<file path="config.mk">
export PLATFORM = asap7
export DESIGN_NAME = trace_request_queue_flat
export DESIGN_NICKNAME = d
export VERILOG_FILES = /design/src/rtl/trace_request_queue_if.sv /design/src/rtl/trace_request_queue.sv /design/src/flat_wrapper.sv
export SDC_FILE = /design/constraint.sdc
export NUM_CORES = 1
export LEC_CHECK = 0
export BUFFER_PORTS_ARGS = -buffer_cell BUFx2_ASAP7_75t_R
export CAP_MARGIN = 5
export CORE_MARGIN = 3
export CORE_UTILIZATION = 30
export CORNER = WC
export DETAILED_ROUTE_END_ITERATION = 8
export GPL_TIMING_DRIVEN = 1
export PLACE_DENSITY = 0.57
export SYNTH_ARGS = -nofsm -noshare
export SYNTH_HDL_FRONTEND = slang
export SYNTH_SLANG_ARGS = --single-unit
</file>
<file path="constraint.sdc">
# times in ps, capacitances in fF
create_clock -name clk -period 860 [get_ports clk]
set_input_delay 43 -clock clk [delete_from_list [all_inputs] [get_ports clk]]
set_output_delay 43 -clock clk [all_outputs]
set_load 2 [all_outputs]
</file>
<file path="src/rtl/trace_request_queue_if.sv">
// Handshake bundle between parser, trace_request_queue and memory controller.
// master drives entries/flush/out_ready; slave is the queue itself.
interface trace_request_queue_if #(
    parameter int ADDR_WIDTH  = 36,
    parameter int MEMOP_WIDTH = 2,
    parameter int TIME_WIDTH  = 12,
    parameter int CYCLE_WIDTH = 64,
    parameter int DEPTH       = 16
);
    localparam int CW = $clog2(DEPTH) + 1;
    localparam int DW = TIME_WIDTH + MEMOP_WIDTH + ADDR_WIDTH;

    logic                   in_valid;
    logic                   in_ready;
    logic [DW-1:0]          in_data;
    logic                   flush;
    logic                   out_valid;
    logic                   out_ready;
    logic [TIME_WIDTH-1:0]  out_time;
    logic [MEMOP_WIDTH-1:0] out_op;
    logic [ADDR_WIDTH-1:0]  out_addr;
    logic [CYCLE_WIDTH-1:0] cycle;
    logic [CW-1:0]          count;
    logic                   empty;
    logic                   full;
    logic                   order_err;
    logic [31:0]            stat_issued;
    logic [31:0]            stat_stall;
    logic [CW-1:0]          stat_max_occ;

    modport master (
        output in_valid, in_data, flush, out_ready,
        input  in_ready, out_valid, out_time, out_op, out_addr, cycle, count,
               empty, full, order_err, stat_issued, stat_stall, stat_max_occ
    );

    modport slave (
        input  in_valid, in_data, flush, out_ready,
        output in_ready, out_valid, out_time, out_op, out_addr, cycle, count,
               empty, full, order_err, stat_issued, stat_stall, stat_max_occ
    );
endinterface

</file>
<file path="src/rtl/trace_request_queue.sv">
// Timestamp-gated trace FIFO: head released once cycle >= its time (earliest pop one edge after push);
// in_ready = !full && !flush, no bypass when full. TRQ_STATS_EN builds the statistics counters.
module trace_request_queue #(
    parameter int ADDR_WIDTH  = 36,
    parameter int MEMOP_WIDTH = 2,
    parameter int TIME_WIDTH  = 12,
    parameter int CYCLE_WIDTH = 64,
    parameter int DEPTH       = 16
) (
    input logic                   clk,
    input logic                   rst_n,
    trace_request_queue_if.slave  bus
);
    localparam int PW = $clog2(DEPTH);
    localparam int CW = PW + 1;

    typedef struct packed {
        logic [TIME_WIDTH-1:0]  t;
        logic [MEMOP_WIDTH-1:0] op;
        logic [ADDR_WIDTH-1:0]  addr;
    } entry_t;

    entry_t                 mem [DEPTH];
    logic [PW-1:0]          wr_ptr;
    logic [PW-1:0]          rd_ptr;
    logic [CW-1:0]          count_q;
    logic [CYCLE_WIDTH-1:0] cycle_q;
    logic [TIME_WIDTH-1:0]  last_time;
    logic                   order_err_q;

    entry_t in_ent;
    entry_t head;
    logic   empty_w, full_w, in_ready_w, out_valid_w, push, pop;

    assign in_ent      = entry_t'(bus.in_data);
    assign empty_w     = (count_q == '0);
    assign full_w      = (count_q == CW'(DEPTH));
    assign head        = empty_w ? entry_t'('0) : mem[rd_ptr];
    assign in_ready_w  = !full_w && !bus.flush;
    assign out_valid_w = !empty_w && (cycle_q >= CYCLE_WIDTH'(head.t));
    assign push        = bus.in_valid && in_ready_w;
    assign pop         = out_valid_w && bus.out_ready && !bus.flush;

    assign bus.in_ready  = in_ready_w;
    assign bus.out_valid = out_valid_w;
    assign bus.out_time  = head.t;
    assign bus.out_op    = head.op;
    assign bus.out_addr  = head.addr;
    assign bus.cycle     = cycle_q;
    assign bus.count     = count_q;
    assign bus.empty     = empty_w;
    assign bus.full      = full_w;
    assign bus.order_err = order_err_q;

    always_ff @(posedge clk) begin
        if (rst_n && push) begin
            mem[wr_ptr] <= in_ent;
        end
    end

    always_ff @(posedge clk) begin
        if (!rst_n) begin
            wr_ptr      <= '0;
            rd_ptr      <= '0;
            count_q     <= '0;
            cycle_q     <= '0;
            last_time   <= '0;
            order_err_q <= 1'b0;
        end else begin
            cycle_q <= cycle_q + 1'b1;
            if (bus.flush) begin
                wr_ptr      <= '0;
                rd_ptr      <= '0;
                count_q     <= '0;
                last_time   <= '0;
                order_err_q <= 1'b0;
            end else begin
                if (push) begin
                    wr_ptr    <= wr_ptr + 1'b1;
                    last_time <= in_ent.t;
                    // Out-of-order entries are still queued; they simply become eligible at once.
                    if (in_ent.t < last_time) begin
                        order_err_q <= 1'b1;
                    end
                end
                if (pop) begin
                    rd_ptr <= rd_ptr + 1'b1;
                end
                case ({push, pop})
                    2'b10:   count_q <= count_q + 1'b1;
                    2'b01:   count_q <= count_q - 1'b1;
                    default: count_q <= count_q;
                endcase
            end
        end
    end

`ifdef TRQ_STATS_EN
    logic [31:0]   issued_q;
    logic [31:0]   stall_q;
    logic [CW-1:0] max_occ_q;

    always_ff @(posedge clk) begin
        if (!rst_n) begin
            issued_q  <= '0;
            stall_q   <= '0;
            max_occ_q <= '0;
        end else begin
            if (pop && (issued_q != '1)) begin
                issued_q <= issued_q + 1'b1;
            end
            if (out_valid_w && !bus.out_ready && (stall_q != '1)) begin
                stall_q <= stall_q + 1'b1;
            end
            if (count_q > max_occ_q) begin
                max_occ_q <= count_q;
            end
        end
    end

    assign bus.stat_issued  = issued_q;
    assign bus.stat_stall   = stall_q;
    assign bus.stat_max_occ = max_occ_q;
`else
    assign bus.stat_issued  = '0;
    assign bus.stat_stall   = '0;
    assign bus.stat_max_occ = '0;
`endif
endmodule

</file>
<file path="src/flat_wrapper.sv">
// flat-port wrapper written by rule: the top's interface ports become plain ports
module trace_request_queue_flat 
#(
    parameter int ADDR_WIDTH  = 36,
    parameter int MEMOP_WIDTH = 2,
    parameter int TIME_WIDTH  = 12,
    parameter int CYCLE_WIDTH = 64,
    parameter int DEPTH       = 16
)
  (clk, rst_n, bus_in_valid, bus_in_data, bus_flush, bus_out_ready, bus_in_ready, bus_out_valid, bus_out_time, bus_out_op, bus_out_addr, bus_cycle, bus_count, bus_empty, bus_full, bus_order_err, bus_stat_issued, bus_stat_stall, bus_stat_max_occ);
  trace_request_queue_if #(.ADDR_WIDTH(ADDR_WIDTH), .MEMOP_WIDTH(MEMOP_WIDTH), .TIME_WIDTH(TIME_WIDTH), .CYCLE_WIDTH(CYCLE_WIDTH), .DEPTH(DEPTH)) bus_i ();
  input logic clk;
  input logic rst_n;
  input wire logic [$bits(bus_i.in_valid)-1:0] bus_in_valid;
  input wire logic [$bits(bus_i.in_data)-1:0] bus_in_data;
  input wire logic [$bits(bus_i.flush)-1:0] bus_flush;
  input wire logic [$bits(bus_i.out_ready)-1:0] bus_out_ready;
  output wire logic [$bits(bus_i.in_ready)-1:0] bus_in_ready;
  output wire logic [$bits(bus_i.out_valid)-1:0] bus_out_valid;
  output wire logic [$bits(bus_i.out_time)-1:0] bus_out_time;
  output wire logic [$bits(bus_i.out_op)-1:0] bus_out_op;
  output wire logic [$bits(bus_i.out_addr)-1:0] bus_out_addr;
  output wire logic [$bits(bus_i.cycle)-1:0] bus_cycle;
  output wire logic [$bits(bus_i.count)-1:0] bus_count;
  output wire logic [$bits(bus_i.empty)-1:0] bus_empty;
  output wire logic [$bits(bus_i.full)-1:0] bus_full;
  output wire logic [$bits(bus_i.order_err)-1:0] bus_order_err;
  output wire logic [$bits(bus_i.stat_issued)-1:0] bus_stat_issued;
  output wire logic [$bits(bus_i.stat_stall)-1:0] bus_stat_stall;
  output wire logic [$bits(bus_i.stat_max_occ)-1:0] bus_stat_max_occ;
  assign bus_i.in_valid = bus_in_valid;
  assign bus_i.in_data = bus_in_data;
  assign bus_i.flush = bus_flush;
  assign bus_i.out_ready = bus_out_ready;
  assign bus_in_ready = bus_i.in_ready;
  assign bus_out_valid = bus_i.out_valid;
  assign bus_out_time = bus_i.out_time;
  assign bus_out_op = bus_i.out_op;
  assign bus_out_addr = bus_i.out_addr;
  assign bus_cycle = bus_i.cycle;
  assign bus_count = bus_i.count;
  assign bus_empty = bus_i.empty;
  assign bus_full = bus_i.full;
  assign bus_order_err = bus_i.order_err;
  assign bus_stat_issued = bus_i.stat_issued;
  assign bus_stat_stall = bus_i.stat_stall;
  assign bus_stat_max_occ = bus_i.stat_max_occ;
  trace_request_queue #(.ADDR_WIDTH(ADDR_WIDTH), .MEMOP_WIDTH(MEMOP_WIDTH), .TIME_WIDTH(TIME_WIDTH), .CYCLE_WIDTH(CYCLE_WIDTH), .DEPTH(DEPTH)) u_core (.clk(clk), .rst_n(rst_n), .bus(bus_i));
endmodule
</file>
==> results.sh, run 1 <==
export IMPL_power_leakage_nw=9350
export IMPL_cp_max_fo=19
export IMPL_portBuffers=178
export IMPL_drv_cap=0
export IMPL_dr_pass1_iters=5
export IMPL_synth_area_sq_um=608
export IMPL_gp_congestion=0.562
export IMPL_ios=248
export IMPL_ant_nets=0
export IMPL_synthTopCellsByArea="DFFHQNx1, AO21x1, NAND2x1, OA211x2, BUFx2"
export IMPL_fillers=9082
export IMPL_cp_cell_sequence="BUFx6f > BUFx12f > INVx8 > BUFx6f > AO21x1 > AOI221x1 > AO22x2 > XNOR2x2 > OR4x1 > OR4x1 > AO21x1 > NAND2x1 > AND2x2 > FAx1 > INVx1 > OR5x1 > AND4x1 > AO21x1"
export IMPL_routedWlPerCell_microns=3.01
export IMPL_min_period_over_period=0.988
export IMPL_nNetsFinal=4970
export IMPL_ys_flop_type="DFFHQNx1"
export IMPL_intPower_w=0.00166
export IMPL_grt_overflow=0
export IMPL_end_kind="flop"
export IMPL_cp_required_ps=968
export IMPL_die_y_microns=51.0
export IMPL_worstSetupPathType="flop to flop"
export IMPL_synthTopCellsByCount="DFFHQNx1, AO21x1, NAND2x1"
export IMPL_period_needed_ps=850
export IMPL_rows=165
export IMPL_rsz0062_at_grt="true"
export IMPL_dp_final_hpwl_mm=9.65
export IMPL_hold_worst_slack_ps=10.5
export IMPL_path_clk_slew_ps=23
export IMPL_avgSynthCellArea_sq_um=0.125
export IMPL_setup_violations=0
export IMPL_initial_utilization=0.303
export IMPL_cts_root_buf="BUFx16f"
export IMPL_post_synth_top_area_cell="DFFHQNx1"
export IMPL_synthArstFlopShare=0
export IMPL_grt_max_degree=88
export IMPL_layout_drive_gt1_share=0.302
export IMPL_m4WireLength_mm=1.37
export IMPL_die_area_sq_um=2600
export IMPL_synth_top_area_share=0.429
export IMPL_cp_start_kind="flop"
export IMPL_synth_distinct_cells=32
export IMPL_cp_slowest_stage_delay_ps=110
export IMPL_fin_cells=5370
export IMPL_placed_cells=5147
export IMPL_synth_seq_cells=894
export IMPL_final_area_sq_um=653
export IMPL_sw_frac_of_total=0.214
export IMPL_num_vias=43100
export IMPL_clock_latency_ps=134
export IMPL_maxSlewHeadroom=0.245
export IMPL_post_route_util=0.326
export IMPL_yosysMostFrequentCell="DFFHQNx1"
export IMPL_wirelength_mm=16.2
export IMPL_place_area_sq_um=612
export IMPL_yosys_warnings=1
export IMPL_p_clk_frac=0.434
export IMPL_sequentialPowerShare=0.484
export IMPL_design_core_area_sq_um=2000
export IMPL_cts_tree="done"
export IMPL_p_per_area_nw_per_um2=3250
export IMPL_grt_pass1_vias=36900
export IMPL_path_common_cell="AO21x1"
export IMPL_cts_num_sinks=894
export IMPL_hold_viol=0
export IMPL_vdd_drop_max_v=0.00201
export IMPL_clk_path_buf_depth=3
export IMPL_die_w_microns=51.0
export IMPL_final_max_slew_violation_count=0
export IMPL_wl_m2_mm=6.89
export IMPL_arrival_ps=958
export IMPL_grt_use_total=0.0707
export IMPL_fmax_mhz=1180
export IMPL_pwr_share_comb=0.082
export IMPL_cpMaxStageDelayCell="DFFHQNx3"
export IMPL_drt_iter0_markers=1100
export IMPL_viasPerCell=8.03
export IMPL_status="finished, final reports clean"
export IMPL_grt_pass1_wl_mm=23.1
export IMPL_synthCells=4862
export IMPL_drcViolationCount=0
export IMPL_ys_seq_area_frac=0.429
export IMPL_num_antenna_cells=0
export IMPL_cts_buffers=51
export IMPL_tns_ps=0
export IMPL_hold_path_class="input pin to flop"
export IMPL_wl_m3_mm=7.57
export IMPL_clock_skew_ps=20.0
export IMPL_syn2layout_area_growth_pct=7.42
export IMPL_tightest_slew_ps=242
export IMPL_p_sw_w=0.000455
export IMPL_cts_htree_levels=2
==> layout by cell type (no fill, tap or decap), types with 26 or more instances in the layout <==
cell type	n
OA211x2	321
BUFx24	50
BUFx3	26
OR3x1	150
NAND2x1	562
BUFx2	370
OAI21x1	50
TIELOx1	69
AND2x2	287
OA21x2	271
NOR2x1	316
AO21x1	719
AO221x1	46
AND3x1	240
INVx1	346
XNOR2x2	27
DFFHQNx1	890
==> power by group through the flow <==
stage / logic (W) / registers (W) / clock network, W
after detailed placement: 0.000163 / 0.00106 / 0
after CTS: 0.000173 / 0.00103 / 0.000929
after global placement: 0.000163 / 0.00106 / 0
after global routing: 0.000183 / 0.00103 / 0.000959
after floorplan: 0.000140 / 0.00106 / 0
final: 0.000174 / 0.00103 / 0.000922
==> cell families after synthesis <==
logic type | Yosys count | share of synthesized area
simple gates | 1628 | 0.236
fa+ha+maj | 14 | 0.00314
compound gates | 1433 | 0.238
other cells | 1 | 0.0000719
xor+xnor | 30 | 0.00794
flops | 894 | 0.429
buf+inv | 862 | 0.0866
==> area by class of cell <==
class | count | area (sq um) | area share
clock buffer | 82 | 27.2 | 0.0417
clock inverter | 14 | 2.64 | 0.00404
inverter | 351 | 15.6 | 0.0238
multi-input combinational | 3105 | 295 | 0.451
sequential | 894 | 261 | 0.399
tap | 413 | 12.0 | 0.0184
tie | 69 | 3.02 | 0.00462
timing repair buffer | 442 | 37.2 | 0.0569
==> repair_timing <==
action	in CTS	in global routing
setup endpoints to repair	31	29
hold endpoints to repair	812	0
resized for setup	20	27
setup buffers	0	3
hold buffers	120	0
cloned	0	4
pin swaps	0	4
==> flip-flops by register name, indices dropped and copies added (netlist names), named ones only <==
| signal | count |
|---|---|
| u_core.bus.cycle | 64 |
| u_core.last_time | 12 |
| u_core.mem | 800 |
| u_core.rd_ptr | 4 |
| u_core.bus.order_err | 1 |
| u_core.bus.count | 5 |
| u_core.wr_ptr | 4 |
==> worst max-delay path, delay by kind of cell (launching register included) <==
kind / cells / cell delay, ps
flops: 1 / 110
buf+inv: 5 / 171
xor+xnor: 1 / 41
simple gates: 6 / 277
compound gates: 5 / 189
fa+ha+maj: 1 / 35
==> metrics by stage <==
stage          total power, W  setup slack, ps
6_report              0.00212             9.93
3_3_place_gp          0.00122           -0.195
5_1_grt               0.00217            -9.40
3_5_place_dp          0.00122            -3.68
2_1_floorplan         0.00120            -18.0
4_1_cts               0.00213             4.15
==> layer usage <==
layer,up-vias,global-route usage
M7,-,0
M6,0,0
M5,2,0.0102
M4,265,0.0164
M3,2166,0.140
M2,24500,0.176
M1,16200,-
==> path summary, 6_finish.rpt <==
check	start	end	slack, ps	depth (start not counted)
setup / recovery	flop	u_core.bus.count[4]	10	18
hold / removal	bus_in_data[0]	u_core.mem[9][0]	11	4
setup reg to reg	flop	u_core.bus.count[4]	10	18
hold reg to reg	u_core.bus.order_err	u_core.bus.order_err	80	1
Note: power is estimated with default switching activity, not from simulation.
==> run 2: changes to the inputs <==
Settings changed: SETUP_SLACK_MARGIN set to 15.0.
==> run 2 against run 1 <==
Against the previous run:
- the flow now finishes with violations (negative setup slack)
- clock power up 5.0%
- routed wire length up 2.8%
- sequential share of layout area down 0.38 points
- first-iteration DRC count down 9.4%
- cell count up 0.82%
- design area up 0.96%
- clock-buffer cell count up 5
- via count up 0.63%
- setup slack worse by 21 ps
- hold slack better by 5.2 ps
- non-clock buffer count up 41
- clock skew down 6.9 ps
==> results.sh, run 2 (same netlist as run 1, synthesis figures left out) <==
export IMPL_hold_path_class="input pin to flop"
export IMPL_rows=165
export IMPL_path_clk_slew_ps=23
export IMPL_drcViolationCount=0
export IMPL_cts_htree_levels=2
export IMPL_largest_register_ff_count=800
export IMPL_ant_nets=0
export IMPL_period_needed_ps=871
export IMPL_regArea_sq_um=261
export IMPL_power_leakage_nw=9520
export IMPL_cts_tree="done"
export IMPL_clock_skew_ps=13.1
export IMPL_vdd_drop_max_v=0.00193
export IMPL_nNetsFinal=5013
export IMPL_fmax_mhz=1150
export IMPL_grt_pass1_wl_mm=23.6
export IMPL_arrival_ps=828
export IMPL_maxSlewHeadroom=0.158
export IMPL_tightest_slew_ps=270
export IMPL_layout_drive_gt1_share=0.308
export IMPL_wl_m2_mm=6.98
export IMPL_viasPerCell=8.02
export IMPL_rsz0062_at_grt="true"
export IMPL_final_common_cell="DFFHQNx1"
export IMPL_num_vias=43400
export IMPL_clk_path_buf_depth=3
export IMPL_post_route_util=0.329
export IMPL_grt_pass1_vias=37100
export IMPL_place_area_sq_um=613
export IMPL_violations="negative setup slack"
export IMPL_die_w_microns=51.0
export IMPL_cts_root_buf="BUFx16f"
export IMPL_cts_num_sinks=894
export IMPL_die_area_sq_um=2600
export IMPL_cp_start_kind="flop"
export IMPL_largest_register="u_core.mem"
export IMPL_clock_latency_ps=130
export IMPL_status="complete, but fails checks"
export IMPL_drt_iter0_markers=997
export IMPL_cp_max_fo=77
export IMPL_hold_viol=0
export IMPL_wirelength_mm=16.6
export IMPL_design_core_area_sq_um=2000
export IMPL_fillers=9144
export IMPL_syn2layout_area_growth_pct=8.46
export IMPL_grt_overflow=0
export IMPL_num_antenna_cells=0
export IMPL_portBuffers=178
export IMPL_dr_pass1_iters=5
export IMPL_place_ws_ps=-10.9
export IMPL_initial_utilization=0.303
export IMPL_grt_use_total=0.0731
export IMPL_ios=248
export IMPL_grt_max_degree=87
export IMPL_min_period_over_period=1.01
export IMPL_setup_violations=2
export IMPL_gp_congestion=0.552
export IMPL_p_per_area_nw_per_um2=3290
export IMPL_dp_final_hpwl_mm=9.55
export IMPL_m4WireLength_mm=1.47
export IMPL_cp_required_ps=817
export IMPL_end_kind="output port"
export IMPL_final_area_sq_um=659
export IMPL_layout_common_cells="DFFHQNx1, AO21x1, NAND2x1"
export IMPL_multi_input_area_sq_um=295
export IMPL_drv_cap=0
export IMPL_report_power_total_w=0.00217
export IMPL_worstSetupPathType="flop to output port"
export IMPL_final_max_slew_violation_count=0
export IMPL_setup_slack_ps=-11.2
export IMPL_routedWlPerCell_microns=3.07
export IMPL_wl_m3_mm=7.79
export IMPL_cts_buffers=53
export IMPL_die_y_microns=51.0
run 2: power breakdown:
| part | total, W | internal, W | switching, W |
|---|---|---|---|
| clock network | 0.000968 | 0.000600 | 0.000366 |
| logic | 0.000176 | 0.0000909 | 0.0000793 |
| registers | 0.00103 | 0.00101 | 0.0000156 |
run 2: final timing paths:
check / cells after the start / slack (ps) / endpoint / startpoint
max: 9 / -11 / bus_out_addr[23] / flop
min: 3 / 16 / u_core.mem[10][35] / bus_in_data[35]
max reg2reg: 16 / -6 / u_core.bus.count[4] / flop
min reg2reg: 2 / 97 / u_core.mem[13][35] / u_core.mem[13][35]
run 2: cell type report:
| cell class | instances | area share |
|---|---|---|
| inverter | 351 | 0.0239 |
| clock inverter | 12 | 0.00298 |
| tap | 413 | 0.0183 |
| timing repair buffer | 483 | 0.0637 |
| clock buffer | 87 | 0.0442 |
| sequential | 894 | 0.395 |
| tie | 69 | 0.00458 |
| multi-input combinational | 3105 | 0.447 |
run 2: metrics by stage:
stage               cells  setup TNS (ps)  hold slack [ps]
detailed placement   5149           -61.0             77.2
CTS                  5394               0            0.319
floorplan            4930           -25.3             55.7
global route         5414           -50.6             9.21
global placement     5149           -12.9             78.0
finish               5414           -17.1             15.7
run 2: repair_timing:
action	in CTS	in global routing
endpoints found under the setup margin	36	37
hold buffers	140	0
gates resized for setup	39	17
setup buffers	0	20
gates cloned	6	0
pin swaps	1	6
hold endpoints to repair	811	0
run 2: metal layers:
metal  up-vias  track usage  share of wire
M2       24500        0.178           0.42
M3        2336        0.146           0.47
M1       16300            -              -
M7           -            0              0
M6           0            0              0
M4         255       0.0178          0.088
M5           2       0.0117          0.024
run 2: worst max-delay path: stages, from the launching register on:
cell	delay (ps)
DFFHQNx3	122
BUFx6f	48
BUFx24	47
BUFx16f	71
BUFx16f	41
OA211x2	84
OR3x1	46
OA211x2	57
OA21x2	42
BUFx3	32
